### src/rtl/register_file_if.sv
// Bus bundle for the MIPS general-purpose register file: one write port
// driven by write-back and two read ports serving the decode stage.
// The master side drives requests; the register file is the slave.
interface register_file_if #(
  parameter int DATA_WIDTH    = 32,
  parameter int ADDRESS_WIDTH = 5
);

  logic                     register_write_enable;
  logic [ADDRESS_WIDTH-1:0] register_write_address;
  logic [DATA_WIDTH-1:0]    register_write_data;

  logic                     register_read_enable_a;
  logic [ADDRESS_WIDTH-1:0] register_read_address_a;
  logic [DATA_WIDTH-1:0]    register_read_data_a;

  logic                     register_read_enable_b;
  logic [ADDRESS_WIDTH-1:0] register_read_address_b;
  logic [DATA_WIDTH-1:0]    register_read_data_b;

  modport master (
    output register_write_enable,
    output register_write_address,
    output register_write_data,
    output register_read_enable_a,
    output register_read_address_a,
    input  register_read_data_a,
    output register_read_enable_b,
    output register_read_address_b,
    input  register_read_data_b
  );

  modport slave (
    input  register_write_enable,
    input  register_write_address,
    input  register_write_data,
    input  register_read_enable_a,
    input  register_read_address_a,
    output register_read_data_a,
    input  register_read_enable_b,
    input  register_read_address_b,
    output register_read_data_b
  );

endinterface

### src/rtl/register_file.sv
// 32 x 32-bit general-purpose register file for the 5-stage MIPS core.
// Two combinational read ports (A/B) for decode, one registered write port
// for write-back. Register $0 is hardwired to zero.
// Optional feature: define REGISTER_FILE_BYPASS_EN to forward the write-back
// value to a read port that targets the register being written in the same
// cycle, closing the WB->ID hazard inside the register file.
module register_file #(
  parameter int DATA_WIDTH     = 32,
  parameter int ADDRESS_WIDTH  = 5,
  parameter int REGISTER_COUNT = 32
) (
  input logic           clock,
  input logic           reset,
  register_file_if.slave bus
);

  logic [DATA_WIDTH-1:0] entries [REGISTER_COUNT];
  logic                  write_commit;

  // A write only lands when reset is low and the target is not $0.
  always_comb begin
    write_commit = 1'b0;
    if (!reset && bus.register_write_enable && (bus.register_write_address != '0)) begin
      write_commit = 1'b1;
    end
  end

  // Storage: synchronous clear on reset, otherwise commit the write-back value.
  always_ff @(posedge clock) begin
    if (reset) begin
      for (int i = 0; i < REGISTER_COUNT; i++) begin
        entries[i] <= '0;
      end
    end else if (write_commit) begin
      entries[bus.register_write_address] <= bus.register_write_data;
    end
  end

  // Port A operand: reset, disable and $0 force zero before any storage lookup.
  always_comb begin
    bus.register_read_data_a = '0;
    if (reset || !bus.register_read_enable_a) begin
      bus.register_read_data_a = '0;
    end else if (bus.register_read_address_a == '0) begin
      bus.register_read_data_a = '0;
`ifdef REGISTER_FILE_BYPASS_EN
    end else if (write_commit && (bus.register_read_address_a == bus.register_write_address)) begin
      bus.register_read_data_a = bus.register_write_data;
`endif
    end else begin
      bus.register_read_data_a = entries[bus.register_read_address_a];
    end
  end

  // Port B operand: same rules as port A, fully independent of it.
  always_comb begin
    bus.register_read_data_b = '0;
    if (reset || !bus.register_read_enable_b) begin
      bus.register_read_data_b = '0;
    end else if (bus.register_read_address_b == '0) begin
      bus.register_read_data_b = '0;
`ifdef REGISTER_FILE_BYPASS_EN
    end else if (write_commit && (bus.register_read_address_b == bus.register_write_address)) begin
      bus.register_read_data_b = bus.register_write_data;
`endif
    end else begin
      bus.register_read_data_b = entries[bus.register_read_address_b];
    end
  end

endmodule
### src/flat_wrapper.sv
// flat-port wrapper written by rule: the top's interface ports become plain ports
module register_file_flat 
#(
  parameter int DATA_WIDTH     = 32,
  parameter int ADDRESS_WIDTH  = 5,
  parameter int REGISTER_COUNT = 32
)
  (clock, reset, bus_register_write_enable, bus_register_write_address, bus_register_write_data, bus_register_read_enable_a, bus_register_read_address_a, bus_register_read_data_a, bus_register_read_enable_b, bus_register_read_address_b, bus_register_read_data_b);
  register_file_if #(.DATA_WIDTH(DATA_WIDTH), .ADDRESS_WIDTH(ADDRESS_WIDTH)) bus_i ();
  input logic clock;
  input logic reset;
  input wire logic [$bits(bus_i.register_write_enable)-1:0] bus_register_write_enable;
  input wire logic [$bits(bus_i.register_write_address)-1:0] bus_register_write_address;
  input wire logic [$bits(bus_i.register_write_data)-1:0] bus_register_write_data;
  input wire logic [$bits(bus_i.register_read_enable_a)-1:0] bus_register_read_enable_a;
  input wire logic [$bits(bus_i.register_read_address_a)-1:0] bus_register_read_address_a;
  output wire logic [$bits(bus_i.register_read_data_a)-1:0] bus_register_read_data_a;
  input wire logic [$bits(bus_i.register_read_enable_b)-1:0] bus_register_read_enable_b;
  input wire logic [$bits(bus_i.register_read_address_b)-1:0] bus_register_read_address_b;
  output wire logic [$bits(bus_i.register_read_data_b)-1:0] bus_register_read_data_b;
  assign bus_i.register_write_enable = bus_register_write_enable;
  assign bus_i.register_write_address = bus_register_write_address;
  assign bus_i.register_write_data = bus_register_write_data;
  assign bus_i.register_read_enable_a = bus_register_read_enable_a;
  assign bus_i.register_read_address_a = bus_register_read_address_a;
  assign bus_register_read_data_a = bus_i.register_read_data_a;
  assign bus_i.register_read_enable_b = bus_register_read_enable_b;
  assign bus_i.register_read_address_b = bus_register_read_address_b;
  assign bus_register_read_data_b = bus_i.register_read_data_b;
  register_file #(.DATA_WIDTH(DATA_WIDTH), .ADDRESS_WIDTH(ADDRESS_WIDTH), .REGISTER_COUNT(REGISTER_COUNT)) u_core (.clock(clock), .reset(reset), .bus(bus_i));
endmodule
### config.mk
export PLATFORM = asap7
export DESIGN_NAME = register_file_flat
export DESIGN_NICKNAME = d
export VERILOG_FILES = /design/src/rtl/register_file_if.sv /design/src/rtl/register_file.sv /design/src/flat_wrapper.sv
export SDC_FILE = /design/constraint.sdc
export NUM_CORES = 2
export LEC_CHECK = 0
export CAP_MARGIN = 30
export CELL_PAD_IN_SITES_DETAIL_PLACEMENT = 1
export CELL_PAD_IN_SITES_GLOBAL_PLACEMENT = 1
export CORE_MARGIN = 1.5
export CORE_UTILIZATION = 45
export CORNER = TC
export CTS_BUF_LIST = BUFx2_ASAP7_75t_R BUFx4_ASAP7_75t_R BUFx8_ASAP7_75t_R
export DETAILED_ROUTE_END_ITERATION = 12
export DONT_BUFFER_PORTS = 1
export PLACE_DENSITY_LB_ADDON = 0.1
export SYNTH_ARGS = -nofsm -noshare
export SYNTH_HDL_FRONTEND = slang
export SYNTH_SLANG_ARGS = --single-unit
### constraint.sdc
# times in ps, capacitances in fF
create_clock -name clock -period 250 [get_ports clock]
set_clock_uncertainty 15 [all_clocks]
set_input_delay 12.5 -clock clock [delete_from_list [all_inputs] [get_ports clock]]
set_output_delay 12.5 -clock clock [all_outputs]
set_load 2 [all_outputs]
==> results.json <==
{
  "avgSynthCellArea_um2": 0.120,
  "post_route_cells_drive_above_1_share_pct": 42.5,
  "fin_crit_sh_pct": 203,
  "synth_nets": 7419,
  "postRouteAntennaNets": 0,
  "worst_pin_slew_ps": 564,
  "io_pins": 116,
  "p_per_area_mw_per_mm2": 10700,
  "crit_fanout": 198,
  "vias": 79700,
  "cap_violations": 0,
  "violations": "slew limit, setup timing",
  "yosysWarnings": 1,
  "wirelength_um": 34100,
  "place_ws_ps": -232,
  "cts_tree": "built",
  "die_h_um": 47.3,
  "die_area_mm2": 0.00224,
  "cts-htree-levels": 4,
  "fmax_mhz": 1970,
  "arrival_ps": 479,
  "p_leak_nw": 1100,
  "final_critical_path_setup_slack_ps": -257,
  "endpoint_kind": "output port",
  "netlist_area_um2": 885,
  "io_buffers": 0,
  "required_ps": 223,
  "place_area_um2": 916,
  "cts.sinks": 992,
  "top_regs": "u_core.entries (992)",
  "critPathLaunchType": "input port",
  "hp-class": "input port to flop",
  "finalSetupViolations": 181,
  "dp_cells": 7643,
  "core_mm2": 0.00195,
  "grt_max_degree": 199,
  "final_nets": 7858,
  "first_pass_iters": 6,
  "drc": 0,
  "power.total_w": 0.0108,
  "row_count": 163,
  "grt_usage_pct": 16.8,
  "fin_cells": 8295,
  "crit_type": "input port to output port",
  "rsz0062_at_grt": "yes",
  "synthDistinctLibCells": 30,
  "ys_ff_latch": 992,
  "grt_pass1_wl_um": 45200,
  "outcome": "complete, but fails checks",
  "maxSlewViolCount": 259,
  "wl_per_cell_um": 4.11,
  "dp_hpwl_um": 20600,
  "antenna_cells": 0,
  "gp_congestion": 0.604,
  "maxSlewHeadroom_pct": -76.4,
  "cts_buffers": 134,
  "grt_overflow": 0,
  "fin_area_mm2": 0.00100,
  "peakVddDrop_v": 0.00381,
  "synthCells": 7367,
  "die_w_um": 47.3,
  "finalHoldViolations": 0,
  "syn_to_final_growth_pct": 13.1,
  "clk_pin_slew_worst_paths_ps": 15,
  "clk_latency_ps": 112,
  "grt_pass1_vias": 66600,
  "seq_area_frac_synth_pct": 32.7,
  "finalCriticalPeriod_ps": 507,
  "regMostFlops": "u_core.entries",
  "initial_utilization_pct": 45.4,
  "largest_register_ff_count": 992,
  "viasPerCell": 9.61,
  "drt_iter0_markers": 2291,
  "r2r_slack_ps": 71,
  "cts_buffer_depth": 3,
  "root_buffer": "BUFx8"
}
synthesized netlist by cell type:
cell type / count / area share (%)
OR3x1: 186 / 1.8
AND2x2: 14 / 0.14
AOI21x1: 1 / 0.013
BUFx3: 124 / 1.2
BUFx4f: 23 / 0.30
INVx3: 3 / 0.025
OAI21x1: 526 / 6.9
DFFHQNx1: 992 / 33
NAND2x2: 8 / 0.13
NAND2x1: 726 / 7.2
OA31x2: 50 / 1.2
AND4x1: 5 / 0.058
INVx2: 2 / 0.013
AO221x1: 167 / 2.8
AND3x1: 115 / 1.1
INVx1: 752 / 3.7
AND3x2: 6 / 0.069
BUFx12f: 2 / 0.059
OR2x2: 3 / 0.030
OA21x2: 1126 / 13
BUFx2: 722 / 5.9
AND5x1: 5 / 0.066
BUFx6f: 6 / 0.099
AO32x1: 338 / 4.5
NOR2x1: 252 / 2.5
OR5x1: 1 / 0.013
AND5x2: 1 / 0.033
OR4x1: 81 / 0.93
OA211x2: 686 / 9.0
AO21x1: 444 / 4.4
metrics by stage:
stage,hold WS [ps],setup TNS [ps],util (%)
3_5_place_dp,9.26,-82763,47.0
6_report,3.29,-13228,51.4
2_1_floorplan,5.70,-402,-
4_1_cts,0.297,-14508,50.0
5_1_grt,-3.47,-11727,51.4
3_3_place_gp,8.75,-84559,47.0
power by group:
group	internal, W	total, W	switching [W]
clock network	0.00235	0.00419	0.00184
registers	0.00481	0.00486	0.0000457
logic	0.000755	0.00171	0.000958
total	0.00791	0.0108	0.00285
cell families (layout without fill, tap and decap cells):
kind of cell	after synthesis	in the layout	synth area share, %
AO/OA/AOI/OAI	3338	3338	41.8
buffers and inverters	1634	2154	11.4
flip-flops	992	992	32.7
AND/OR/NAND/NOR	1403	1403	14.1
area by class of cell:
cell class | instances | area, um2
clock buffers | 206 | 31.3
clock inverters | 11 | 0.846
fillers | 13400 | 948
inverters | 757 | 33.9
multi-input cells | 4741 | 498
flip-flops and latches | 992 | 289
well taps | 408 | 11.9
repair buffers | 1180 | 136
path summary, 6_finish.rpt:
check,from,to,cells past startpoint
max reg2reg,u_core.entries[12][11],u_core.entries[12][11],5
max,bus_register_read_address_a[0],bus_register_read_data_a[5],5
min reg2reg,u_core.entries[7][7],u_core.entries[7][7],2
min,bus_register_write_address[1],u_core.entries[11][0],5
placed cells by master, fill, tap and decap left out, drive strengths merged:
cell type	count
AND4	5
AO32	338
OR5	1
OR4	81
OAI21	526
AO221	167
NAND2	734
NOR2	252
OA31	50
AND2	14
OR2	3
AND5	6
OA211	686
AO21	444
DFFHQN	992
BUF	1386
AND3	121
AOI21	1
INV	767
CKINVDC	1
OR3	186
OA21	1126
per-layer routing:
| layer | global-route usage (%) | wire length [um] | up-vias |
|---|---|---|---|
| M6 | 0.0517 | 27 | 0 |
| M5 | 3.38 | 988 | 20 |
| M7 | 0 | 0 | - |
| M1 | - | - | 27000 |
| M4 | 5.92 | 5000 | 610 |
| M2 | 38.6 | 11700 | 45500 |
| M3 | 33.9 | 16300 | 6557 |
repair_timing:
| action | 4_1_cts | 5_1_grt |
|---|---|---|
| hold buffers | 207 | 6 |
| setup endpoints to repair | 221 | 822 |
| gates cloned | 9 | 42 |
| setup buffers | 88 | 82 |
| pin swaps | 56 | 102 |
| hold endpoints to repair | 992 | 78 |
worst max-delay path: stages:
cell	delay, ps
OA211x2	159
OA21x2	31
OR4x1	44
AND3x2	30
BUFx6f	25
Power figures use the tool's default switching activity.
